--- src/rtl/interboard_tx_arbiter.sv ---
// interboard_tx_arbiter: two-requester message arbiter in front of the
// inter-board link. Each requester has a 2-entry FIFO; one message at a time
// is handed to the link transmitter (IDLE -> ISSUE -> WAIT_READY).
// Optional feature macro: TX_TIMEOUT_EN (WAIT_READY timeout with retries).
module interboard_tx_arbiter #(
  parameter int TIMEOUT_CYCLES = 1024,
  parameter int MAX_RETRY      = 3
) (
  input  logic       clk,
  input  logic       rst,
  input  logic       interboard_rst,
  input  logic       req0_en,
  input  logic [2:0] req0_msg_type,
  input  logic [4:0] req0_number,
  input  logic       req1_en,
  input  logic [2:0] req1_msg_type,
  input  logic [4:0] req1_number,
  input  logic       inter_ready,
  output logic       ctrl_en,
  output logic [2:0] ctrl_msg_type,
  output logic [4:0] ctrl_number,
  output logic       transmit,
  output logic       req0_full,
  output logic       req1_full,
  output logic       req0_done,
  output logic       req1_done,
  output logic [1:0] overflow,
  output logic       tx_error
);

  typedef enum logic [1:0] {IDLE, ISSUE, WAIT_READY} state_t;

  state_t     state_reg, state_next;
  logic       any_rst;
  logic [1:0] push_en;
  logic [7:0] push_data [2];
  logic [1:0] fifo_empty;
  logic [1:0] fifo_full;
  logic [1:0] fifo_drop;
  logic [1:0] pop_en;
  logic [7:0] fifo_head [2];
  logic       grant_valid;
  logic       grant_idx;
  logic       load_grant;
  logic       issue_now;
  logic       done_now;
  logic       last_grant_reg;
  logic       owner_reg;
  logic [2:0] ctrl_type_reg;
  logic [4:0] ctrl_num_reg;
`ifdef TX_TIMEOUT_EN
  logic       timeout_hit;
  logic       retry_ok;
  logic       retry_now;
  logic       abandon_now;
  logic [15:0] timeout_cnt_reg;
  logic [2:0]  retry_cnt_reg;
`endif

  // Either reset source has identical effect.
  assign any_rst = rst | interboard_rst;

  assign push_en      = {req1_en, req0_en};
  assign push_data[0] = {req0_msg_type, req0_number};
  assign push_data[1] = {req1_msg_type, req1_number};

  // One 2-entry FIFO per requester; a push into a full FIFO is still taken
  // when that FIFO is being popped in the same cycle.
  for (genvar gi = 0; gi < 2; gi++) begin : g_fifo
    logic [7:0] mem_reg [2];
    logic       wr_ptr_reg;
    logic       rd_ptr_reg;
    logic [1:0] count_reg;
    logic       push_ok;

    assign fifo_empty[gi] = (count_reg == 2'd0);
    assign fifo_full[gi]  = (count_reg == 2'd2);
    assign fifo_head[gi]  = mem_reg[rd_ptr_reg];
    assign push_ok        = push_en[gi] & (~fifo_full[gi] | pop_en[gi]);
    assign fifo_drop[gi]  = push_en[gi] & ~push_ok;

    // FIFO storage, pointers and occupancy.
    always_ff @(posedge clk) begin
      if (any_rst) begin
        wr_ptr_reg <= 1'b0;
        rd_ptr_reg <= 1'b0;
        count_reg  <= 2'd0;
      end else begin
        if (push_ok) begin
          mem_reg[wr_ptr_reg] <= push_data[gi];
          wr_ptr_reg          <= ~wr_ptr_reg;
        end
        if (pop_en[gi]) begin
          rd_ptr_reg <= ~rd_ptr_reg;
        end
        count_reg <= count_reg + {1'b0, push_ok} - {1'b0, pop_en[gi]};
      end
    end
  end

  // Round-robin pick: on a tie the requester not served last wins.
  always_comb begin
    grant_valid = ~(fifo_empty[0] & fifo_empty[1]);
    if (!fifo_empty[0] && !fifo_empty[1]) begin
      grant_idx = ~last_grant_reg;
    end else begin
      grant_idx = fifo_empty[0];
    end
  end

`ifdef TX_TIMEOUT_EN
  assign timeout_hit = (state_reg == WAIT_READY) &&
                       (timeout_cnt_reg == 16'(TIMEOUT_CYCLES - 1));
  assign retry_ok    = (retry_cnt_reg < 3'(MAX_RETRY));
`endif

  // Next-state and per-cycle control decode.
  always_comb begin
    state_next = state_reg;
    pop_en     = 2'b00;
    load_grant = 1'b0;
    issue_now  = 1'b0;
    done_now   = 1'b0;
`ifdef TX_TIMEOUT_EN
    retry_now   = 1'b0;
    abandon_now = 1'b0;
`endif
    case (state_reg)
      IDLE: begin
        if (grant_valid) begin
          load_grant        = 1'b1;
          pop_en[grant_idx] = 1'b1;
          state_next        = ISSUE;
        end
      end
      ISSUE: begin
        issue_now  = 1'b1;
        state_next = WAIT_READY;
      end
      WAIT_READY: begin
        if (inter_ready) begin
          done_now   = 1'b1;
          state_next = IDLE;
        end
`ifdef TX_TIMEOUT_EN
        else if (timeout_hit) begin
          if (retry_ok) begin
            retry_now  = 1'b1;
            state_next = ISSUE;
          end else begin
            abandon_now = 1'b1;
            state_next  = IDLE;
          end
        end
`endif
      end
      default: state_next = IDLE;
    endcase
  end

  // State, round-robin history and the held message presented to the link.
  always_ff @(posedge clk) begin
    if (any_rst) begin
      state_reg      <= IDLE;
      last_grant_reg <= 1'b1;
      owner_reg      <= 1'b0;
      ctrl_type_reg  <= 3'd0;
      ctrl_num_reg   <= 5'd0;
    end else begin
      state_reg <= state_next;
      if (load_grant) begin
        last_grant_reg                <= grant_idx;
        owner_reg                     <= grant_idx;
        {ctrl_type_reg, ctrl_num_reg} <= fifo_head[grant_idx];
      end
    end
  end

`ifdef TX_TIMEOUT_EN
  // Cycles spent in WAIT_READY and retries used for the current message.
  always_ff @(posedge clk) begin
    if (any_rst) begin
      timeout_cnt_reg <= 16'd0;
      retry_cnt_reg   <= 3'd0;
    end else begin
      if (state_reg == WAIT_READY && state_next == WAIT_READY) begin
        timeout_cnt_reg <= timeout_cnt_reg + 16'd1;
      end else begin
        timeout_cnt_reg <= 16'd0;
      end
      if (load_grant) begin
        retry_cnt_reg <= 3'd0;
      end else if (retry_now) begin
        retry_cnt_reg <= retry_cnt_reg + 3'd1;
      end
    end
  end

  assign tx_error = ~any_rst & abandon_now;
`else
  assign tx_error = 1'b0;
`endif

  // Outputs are forced low while either reset is held.
  assign ctrl_en       = ~any_rst & issue_now;
  assign transmit      = ~any_rst & (state_reg != IDLE);
  assign ctrl_msg_type = any_rst ? 3'd0 : ctrl_type_reg;
  assign ctrl_number   = any_rst ? 5'd0 : ctrl_num_reg;
  assign req0_full     = ~any_rst & fifo_full[0];
  assign req1_full     = ~any_rst & fifo_full[1];
  assign req0_done     = ~any_rst & done_now & ~owner_reg;
  assign req1_done     = ~any_rst & done_now & owner_reg;
  assign overflow      = any_rst ? 2'b00 : fifo_drop;

endmodule

--- config.mk ---
export PLATFORM = asap7
export DESIGN_NAME = interboard_tx_arbiter
export DESIGN_NICKNAME = d
export VERILOG_FILES = /design/src/rtl/interboard_tx_arbiter.sv
export SDC_FILE = /design/constraint.sdc
export NUM_CORES = 1
export LEC_CHECK = 0
export BUFFER_PORTS_ARGS = -buffer_cell BUFx2_ASAP7_75t_R
export CORE_ASPECT_RATIO = 0.5
export CORE_MARGIN = 1
export CORE_UTILIZATION = 51
export CORNER = WC
export CTS_CLUSTER_SIZE = 16
export DETAILED_ROUTE_END_ITERATION = 10
export GPL_ROUTABILITY_DRIVEN = 0
export PLACE_DENSITY = 0.75
export REMOVE_ABC_BUFFERS = 1
export SYNTH_ARGS = -nofsm -noshare
export SYNTH_HDL_FRONTEND = slang
export SYNTH_SLANG_ARGS = --single-unit
--- constraint.sdc ---
# times in ps, capacitances in fF
create_clock -name clk -period 400 [get_ports clk]
set_input_delay 40 -clock clk [delete_from_list [all_inputs] [get_ports clk]]
set_output_delay 40 -clock clk [all_outputs]
set_load 2 [all_outputs]
==> flow_summary.json, run 1 <==
{
  "run_status": "completed",
  "cp.arrival_ps": 359,
  "port_buffers": 37,
  "worst_pin_slew_ps": 214.6,
  "finalSetupTns_ps": 0,
  "skew_ps": 5.494,
  "wl_per_cell_um": 1.786,
  "ys_seq_area_frac": 0.3833,
  "synth-seq-cells": 54,
  "vias": 3036,
  "regToRegSetupSlack_ps": 11,
  "max_freq_mhz": 2508,
  "n_antenna_cell": 0,
  "grt_max_degree": 20,
  "path_class": "reg -> out",
  "avgSynthCellArea_um2": 0.1288,
  "drt_pass1_iterations": 4,
  "path_clk_slew_ps": 41,
  "holdCritStartpoint": "req1_msg_type[0]",
  "synth_common_cells": "DFFHQNx1, INVx1, AND3x1",
  "ys.flop_type": "DFFHQNx1",
  "cts.sinks": 54,
  "wl_m2_um": 313,
  "worstPathCellList": "NAND2x2 > AO221x2 > AND3x1 > BUFx3",
  "grt_pass1_vias": 2657,
  "leakagePower_uw": 0.5868,
  "netlist_area_um2": 41.09,
  "cts_buffers": 5,
  "slowest_delay_ps": 109,
  "row_count": 23,
  "synthToLayoutAreaGrowth_pct": 14.76,
  "clockBufferDepth": 2,
  "grt-ovfl-total": 0,
  "die-area_um2": 122.6,
  "async_flop_share": 0,
  "clk_latency_ps": 85,
  "place_hpwl_um": 560.9,
  "routed_wl_um": 768,
  "min_path_type": "in -> reg",
  "nFillCells": 417,
  "wl_m3_um": 355,
  "regArea_um2": 15.75,
  "layout-drive-gt1-share": 0.4245,
  "rsz0062_at_grt": "true",
  "post-route-period-util": 0.9966,
  "slowest_stage": "DFFHQNx1",
  "h-tree-depth": 2,
  "yosys_warnings": 1,
  "yosys-top-cells-area": "DFFHQNx1, OA211x2, AND3x1, NAND2x1, OA31x2",
  "drc": 0,
  "r2r-start": "last_grant_reg",
  "fin_nets": 405,
  "fin_crit_ps": 398.7,
  "critPathMaxFanout": 4,
  "drv_cap": 0,
  "power_uw": 294.6,
  "worstPathRequired_ps": 360,
  "maxSlewViolCount": 0,
  "cp-startpoint": "g_fifo[1].count_reg[1]",
  "fp.dieW_um": 14.69,
  "ff2ff_path_depth": 6,
  "grt_pass1_wl_um": 1218,
  "core_area_um2": 78.47,
  "ant_nets": 0,
  "relSlewSlack": 0.3295,
  "vdd_drop_max_mv": 3.095,
  "wl_m4_um": 67,
  "power_density_mw_per_mm2": 6247,
  "vias_per_cell": 7.060,
  "track_usage": 0.07797,
  "multi_input_area_um2": 21.45,
  "drtIter0Drc": 79,
  "crit-reg2reg-capture": "g_fifo[1].mem_reg[0][7]",
  "setup_violations": 0,
  "yosysMostFrequentCell": "DFFHQNx1",
  "syn_inst": 319,
  "start_kind": "flip-flop",
  "finalHoldViolCount": 0,
  "worstSetupEndpoint": "overflow[0]",
  "cts_tree": "done",
  "cts.root.buffer_cell": "BUFx4",
  "initial_core_util": 0.5236,
  "critPathCaptureType": "primary output",
  "synth.top_cell.area_share": 0.3833,
  "yosysUniqueCellTypes": 34,
  "die_h_um": 8.347,
  "ios": 39,
  "largest_reg_flops": 32,
  "synth_top_cell_by_area": "DFFHQNx1"
}
==> power breakdown <==
| part | switching (µW) | internal [µW] |
|---|---|---|
| logic | 29.8 | 35.2 |
| registers | 11.6 | 157 |
| clock network | 37.8 | 22.4 |
| total | 79.1 | 215 |
==> kinds of logic (layout without fill, tap and decap cells) <==
family                 Yosys count  after routing  synth area share
AO/OA/AOI/OAI                   89             89            0.2768
AND/OR/NAND/NOR                107            107            0.2360
flip-flops                      54             54            0.3833
other                            1              1          0.001065
XOR/XNOR                         2              2          0.007807
buffers and inverters           66            131           0.09510
==> placed cells by master (no fill, tap or decap), types with 3 or more instances in the layout <==
| cell | n |
|---|---|
| BUFx3 | 10 |
| BUFx2 | 71 |
| AOI21x1 | 10 |
| NAND2x1 | 23 |
| AND5x1 | 3 |
| AO22x2 | 8 |
| AND3x1 | 26 |
| NOR2x1 | 12 |
| OAI22x1 | 8 |
| OA21x2 | 10 |
| AO21x1 | 15 |
| OR3x1 | 19 |
| OA31x2 | 9 |
| BUFx4 | 5 |
| INVx1 | 43 |
| OA211x2 | 22 |
| AND2x2 | 15 |
| DFFHQNx1 | 54 |
==> per-stage QoR <==
stage               setup WS (ps)  std cells  instance area [µm²]  utilization  hold slack [ps]
finish                      1.346        430                47.15       0.6009            3.782
floorplan                  -19.77        297                39.12            -            66.48
global placement            41.68        391                43.97       0.5604            81.19
CTS                         1.498        416                46.03       0.5866           0.2143
global route               -7.444        430                47.15       0.6009            1.121
detailed placement          33.87        391                43.97       0.5604            81.92
==> area by class of cell <==
cell class	count	share of cell area
multi-input cells	198	0.4549
flip-flops and latches	54	0.3340
repair buffers	79	0.1252
inverters	44	0.04113
well taps	46	0.02845
clock buffers	7	0.01391
clock inverters	1	0.001546
tie cells	1	0.0009276
==> how the worst min path moves through the flow <==
stage                              end  depth (start not counted)
5_1_grt        g_fifo[0].mem_reg[0][2]                          3
2_1_floorplan  g_fifo[0].mem_reg[1][0]                          3
6_report       g_fifo[1].mem_reg[0][5]                          3
4_1_cts        g_fifo[1].mem_reg[0][3]                          3
3_3_place_gp   g_fifo[0].mem_reg[1][2]                          1
3_5_place_dp   g_fifo[0].mem_reg[1][0]                          1
==> per-layer routing <==
layer / global-route usage / share of wire
M7: 0 / 0
M6: 0 / 0
M5: 0.02819 / 0.040
M4: 0.02313 / 0.087
M3: 0.1418 / 0.46
M2: 0.1882 / 0.41
==> critical path, delay by kind of cell (launching register included) <==
kind	cells	cell delay, ps
AOI/OAI and AO/OA	1	56
buffers and inverters	1	30
DFF	1	109
and+or+nand+nor	2	78
==> timing repair <==
item	in CTS	in global routing
endpoints found under the hold margin	7	7
hold buffers	7	7
pin swaps	2	5
endpoints found under the setup margin	2	3
gates resized for setup	2	3
setup buffers	10	7
No activity file was read; power rests on OpenSTA's default activity.
==> run 2: changes to the inputs <==
--- a/config.mk
+++ b/config.mk
@@ -5,15 +5,15 @@
 export SDC_FILE = /design/constraint.sdc
 export NUM_CORES = 1
 export LEC_CHECK = 0
-export BUFFER_PORTS_ARGS = -buffer_cell BUFx2_ASAP7_75t_R
 export CORE_ASPECT_RATIO = 0.5
 export CORE_MARGIN = 1
 export CORE_UTILIZATION = 51
 export CORNER = WC
 export CTS_CLUSTER_SIZE = 16
 export DETAILED_ROUTE_END_ITERATION = 10
+export DONT_BUFFER_PORTS = 1
 export GPL_ROUTABILITY_DRIVEN = 0
-export PLACE_DENSITY = 0.75
+export PLACE_DENSITY = 0.71
 export REMOVE_ABC_BUFFERS = 1
 export SYNTH_ARGS = -nofsm -noshare
 export SYNTH_HDL_FRONTEND = slang
==> run 2 against run 1 <==
  * Combinational power fell by 3%
  * Clock skew rose by 0.82 ps
  * Die area did not move
  * Routed wire length fell by 2.6%
  * Flip-flop and latch count did not move
  * Cell count fell by 5.6%
  * Non-clock buffer count fell by 24
  * Register-to-register slack improved by 15 ps
  * Clock-buffer cell count did not move
  * Largest power group unchanged
  * Highest routed layer unchanged
==> flow_summary.json, run 2 (synthesized netlist as in run 1, its figures left out) <==
{
  "run_status": "completed",
  "clk_latency_ps": 86,
  "wl_per_cell_um": 1.842,
  "design_area_um2": 46.23,
  "maxSlewViolCount": 0,
  "crit-reg2reg-capture": "g_fifo[1].mem_reg[1][7]",
  "port_buffers": 0,
  "drt_pass1_iterations": 3,
  "cts_tree": "done",
  "max_freq_mhz": 2582,
  "core_area_um2": 78.47,
  "die_h_um": 8.347,
  "finalSetupTns_ps": 0,
  "ant_nets": 0,
  "vias": 2874,
  "relSlewSlack": 0.5524,
  "grt_pass1_vias": 2602,
  "wl_m2_um": 341,
  "fin_nets": 381,
  "drv_cap": 0,
  "start_kind": "flip-flop",
  "fp.dieW_um": 14.69,
  "worstPathRequired_ps": 360,
  "cts.root.buffer_cell": "BUFx4",
  "postPlaceCellArea_um2": 41.06,
  "power_frac_comb": 0.192,
  "clkPwrFrac": 0.300,
  "layout-drive-gt1-share": 0.3917,
  "power.share.sequential": 0.509,
  "switching_share": 0.2485,
  "clockBufferDepth": 2,
  "dp.cells": 351,
  "critPathMaxFanout": 6,
  "vias_per_cell": 7.079,
  "power_density_mw_per_mm2": 7181,
  "final_common_cell": "DFFHQNx1",
  "drtIter0Drc": 77,
  "regToRegSetupSlack_ps": 25,
  "track_usage": 0.07643,
  "stdcell_count": 406,
  "hold_depth": 2,
  "drc": 0,
  "path_clk_slew_ps": 47,
  "vdd_drop_max_mv": 3.545,
  "cts.sinks": 54,
  "final_cell_mix": "DFFHQNx1, BUFx2, INVx1",
  "critPathCaptureType": "primary output",
  "p_int_uw": 248.9,
  "finalHoldViolCount": 0,
  "wl_m4_um": 60,
  "cp.arrival_ps": 347,
  "slowest_delay_ps": 104,
  "row_count": 23,
  "holdCritStartpoint": "rst",
  "largest_reg_flops": 32,
  "fin_crit_ps": 387.4,
  "leakagePower_uw": 0.5634,
  "routed_wl_um": 748,
  "setup_violations": 0,
  "r2r-start": "g_fifo[1].count_reg[0]",
  "h-tree-depth": 2,
  "die-area_um2": 122.6,
  "critPathTopFamily": "flip-flops",
  "worst-path-buf-inv": 1,
  "synthToLayoutAreaGrowth_pct": 12.53,
  "post-route-period-util": 0.9684,
  "ios": 39,
  "dpl_worst_slack_ps": 5.507,
  "worstPathCellList": "BUFx2 > OA211x2 > AND3x4",
  "worst_pin_slew_ps": 143.2,
  "setup_ws_ps": 12.64,
  "worst_hold_slack_ps": 1.491,
  "rsz0062_at_grt": "false",
  "power.switching_uw": 82.52,
  "path_class": "reg -> out",
  "n_antenna_cell": 0,
  "grt_max_degree": 20,
  "initial_core_util": 0.5236,
  "ff2ff_path_depth": 5,
  "cts_buffers": 5,
  "grt-ovfl-total": 0,
  "skew_ps": 6.318,
  "wl_m3_um": 326,
  "place_hpwl_um": 527.4,
  "hold_path_end": "owner_reg",
  "grt_pass1_wl_um": 1208,
  "slowest_stage": "DFFHQNx1",
  "min_path_type": "in -> reg"
}
[run 2: what timing repair did]
item,4_1_cts,5_1_grt
gates resized for setup,0,4
gates cloned,0,0
hold buffers,35,3
pin swaps,1,3
setup endpoints to repair,10,10
hold endpoints to repair,39,3
setup buffers,5,4
[run 2: cell type report]
class / instances / area, µm²
clock buffers: 7 / 1.385
clock inverters: 1 / 0.07290
fillers: 408 / 32.24
inverters: 44 / 1.939
multi-input cells: 198 / 21.58
flip-flops and latches: 54 / 15.75
well taps: 46 / 1.341
tie cells: 1 / 0.04374
repair buffers: 55 / 4.126
[run 2: worst reg2reg max path, delay by kind of cell (launching register included)]
| kind | cells | stage delay (ps) |
|---|---|---|
| AOI/OAI and AO/OA | 2 | 107 |
| buffers and inverters | 2 | 104 |
| DFF | 1 | 104 |
| and+or+nand+nor | 1 | 40 |
[run 2: metrics by stage]
stage               power (µW)    util
floorplan                222.9       -
CTS                      331.4  0.5801
detailed placement       230.8  0.5232
finish                   332.0  0.5892
global placement         229.7  0.5232
global route             340.1  0.5892
[run 2: worst max-delay path by stage]
stage | from | to | slack, ps | cells past startpoint
after floorplan | g_fifo[0].count_reg[0] | ctrl_num_reg[0] | -20 | 3
after global placement | g_fifo[1].count_reg[1] | g_fifo[0].mem_reg[1][6] | 12 | 5
after detailed placement | g_fifo[1].count_reg[1] | g_fifo[0].mem_reg[1][5] | 6 | 5
after CTS | state_reg[1] | overflow[0] | 0.1 | 3
after global routing | g_fifo[0].count_reg[1] | overflow[1] | 2 | 3
final | g_fifo[1].count_reg[0] | overflow[1] | 13 | 3
[run 2: power groups by stage]
stage | Sequential, µW | Combinational (µW) | Clock, µW
after detailed placement | 175 | 56.2 | 0
final | 169 | 63.6 | 99.4
after floorplan | 174 | 49.1 | 0
after global placement | 174 | 55.3 | 0
after global routing | 170 | 67.0 | 103
after CTS | 169 | 62.3 | 100
[run 2: routing by layer]
layer  global-route usage  vias up  share of wire
M6                      0        0              0
M3                 0.1349      135           0.44
M4                0.02313       27          0.080
M5                0.02034        0          0.027
M7                      0        -              0
M2                 0.1946     1539           0.46
M1                      -     1173              -
==> run 3: changes to the inputs <==
--- a/config.mk
+++ b/config.mk
@@ -13,7 +13,7 @@
 export DETAILED_ROUTE_END_ITERATION = 10
 export DONT_BUFFER_PORTS = 1
 export GPL_ROUTABILITY_DRIVEN = 0
-export PLACE_DENSITY = 0.71
+export PLACE_DENSITY = 0.69
 export REMOVE_ABC_BUFFERS = 1
 export SYNTH_ARGS = -nofsm -noshare
 export SYNTH_HDL_FRONTEND = slang
==> run 3 against run 2 <==
  * Clock-buffer cell count stayed put
  * Clock skew decreased by 0.32 ps
  * Non-clock buffer count increased by 3
  * Largest power group unchanged
  * Critical path type unchanged
==> flow_summary.json, run 3 (synthesized netlist as in run 1, its figures left out) <==
{
  "largest_reg_flops": 32,
  "setup_violations": 0,
  "ios": 39,
  "power.switching_uw": 80.89,
  "path_class": "reg -> out",
  "drv_cap": 0,
  "final_cell_mix": "BUFx2, DFFHQNx1, INVx1",
  "place_hpwl_um": 539.1,
  "synthToLayoutAreaGrowth_pct": 11.71,
  "vias": 2883,
  "grt_max_degree": 20,
  "cp.arrival_ps": 347,
  "drt_pass1_iterations": 4,
  "drc": 0,
  "clkPwrFrac": 0.255,
  "worstPathRequired_ps": 360,
  "start_kind": "flip-flop",
  "core_area_um2": 78.47,
  "relSlewSlack": 0.5815,
  "initial_core_util": 0.5236,
  "regArea_um2": 15.75,
  "port_buffers": 0,
  "worst_pin_slew_ps": 133.9,
  "grt_pass1_vias": 2677,
  "run_status": "completed",
  "slowest_stage": "DFFHQNx1",
  "worstPathCellList": "NAND2x2 > AO221x2 > AND3x2",
  "wl_m3_um": 344,
  "leakagePower_uw": 0.5455,
  "maxSlewViolCount": 0,
  "die_h_um": 8.347,
  "cts_buffers": 5,
  "wl_per_cell_um": 1.861,
  "wl_m2_um": 323,
  "max_freq_mhz": 2583,
  "cts.root.buffer_cell": "BUFx4",
  "grt-ovfl-total": 0,
  "path_clk_slew_ps": 45,
  "drtIter0Drc": 38,
  "ant_nets": 0,
  "p_int_uw": 231.7,
  "grt_pass1_wl_um": 1248,
  "cts.sinks": 54,
  "fp.dieW_um": 14.69,
  "skew_ps": 6.003,
  "finalHoldViolCount": 0,
  "power_density_mw_per_mm2": 6822,
  "vdd_drop_max_mv": 3.370,
  "power_frac_comb": 0.204,
  "critPathMaxFanout": 4,
  "clk_latency_ps": 86,
  "fin_crit_ps": 387.1,
  "h-tree-depth": 2,
  "worst_hold_slack_ps": 3.673,
  "multi_input_area_um2": 21.40,
  "clockBufferDepth": 2,
  "die-area_um2": 122.6,
  "track_usage": 0.07927,
  "fin_nets": 384,
  "final_common_cell": "BUFx2",
  "post-route-period-util": 0.9677,
  "min_path_type": "in -> reg",
  "cts_tree": "done",
  "utilization": 0.5849,
  "power.share.sequential": 0.540,
  "critPathCaptureType": "primary output",
  "row_count": 23,
  "slowest_delay_ps": 111,
  "layout-drive-gt1-share": 0.3939,
  "wl_m4_um": 68,
  "vias_per_cell": 7.049,
  "switching_share": 0.2583,
  "nFillCells": 405,
  "routed_wl_um": 761,
  "n_antenna_cell": 0
}
-- run 3: changes by cell type in the layout (fill, tap and decap cells not counted) --
cell	delta
AND2x2	+1
BUFx3	-1
AND3x1	+1
BUFx24	-1
AND2x4	-1
BUFx2	+5
AND3x4	-1
-- run 3: worst paths after layout --
kind	start	end	slack (ps)	cells past startpoint
setup / recovery	g_fifo[1].count_reg[1]	overflow[0]	13	3
hold / removal	req0_number[3]	g_fifo[0].mem_reg[0][3]	4	3
setup reg to reg	g_fifo[1].count_reg[1]	g_fifo[0].mem_reg[1][2]	21	6
hold reg to reg	g_fifo[0].mem_reg[1][7]	g_fifo[0].mem_reg[1][7]	84	1
-- run 3: repair_timing --
item | CTS | global route
pin swaps | 1 | 0
hold buffers | 30 | 10
cloned | 0 | 0
hold endpoints to repair | 41 | 11
resized for setup | 0 | 2
setup endpoints to repair | 2 | 2
setup buffers | 6 | 2
-- run 3: cell type report --
type,instances,share of cell area
Clock buffer,7,0.02224
Clock inverter,1,0.001588
Inverter,44,0.04225
Multi-Input combinational cell,198,0.4663
Sequential cell,54,0.3431
Tap cell,46,0.02922
Tie cell,1,0.0009530
Timing Repair Buffer,58,0.09435
-- run 3: worst max-delay path, delay by kind of cell, from the launching register on --
family | cells | cell delay (ps)
AND/OR/NAND/NOR | 2 | 89
flip-flops | 1 | 111
AO/OA/AOI/OAI | 1 | 61
-- run 3: power by group through the flow --
stage	clock network (µW)	logic [µW]	registers, µW
4_1_cts	80.1	62.4	169
3_5_place_dp	0	56.6	175
5_1_grt	84.4	67.3	170
2_1_floorplan	0	49.1	174
3_3_place_gp	0	55.4	174
6_report	79.9	64.0	169
-- run 3: per-layer routing --
layer	part of all wire	vias to the layer above	global-route usage
M7	0	-	0
M6	0	0	0
M5	0.032	0	0.02248
M4	0.089	30	0.03128
M3	0.45	146	0.1449
M2	0.42	1528	0.1886
M1	-	1179	-
-- run 3: metrics by stage --
step | cell area [µm²] | setup WS (ps) | std cells | TNS (ps) | power (µW)
6_report | 45.90 | 12.91 | 409 | 0 | 313.1
5_1_grt | 45.90 | -0.5505 | 409 | -0.5505 | 322.0
4_1_cts | 44.99 | 2.768 | 397 | 0 | 311.8
3_3_place_gp | 41.20 | 19.80 | 353 | 0 | 229.8
3_5_place_dp | 41.20 | 17.12 | 353 | 0 | 231.2
2_1_floorplan | 39.12 | -19.77 | 297 | -237.8 | 222.9
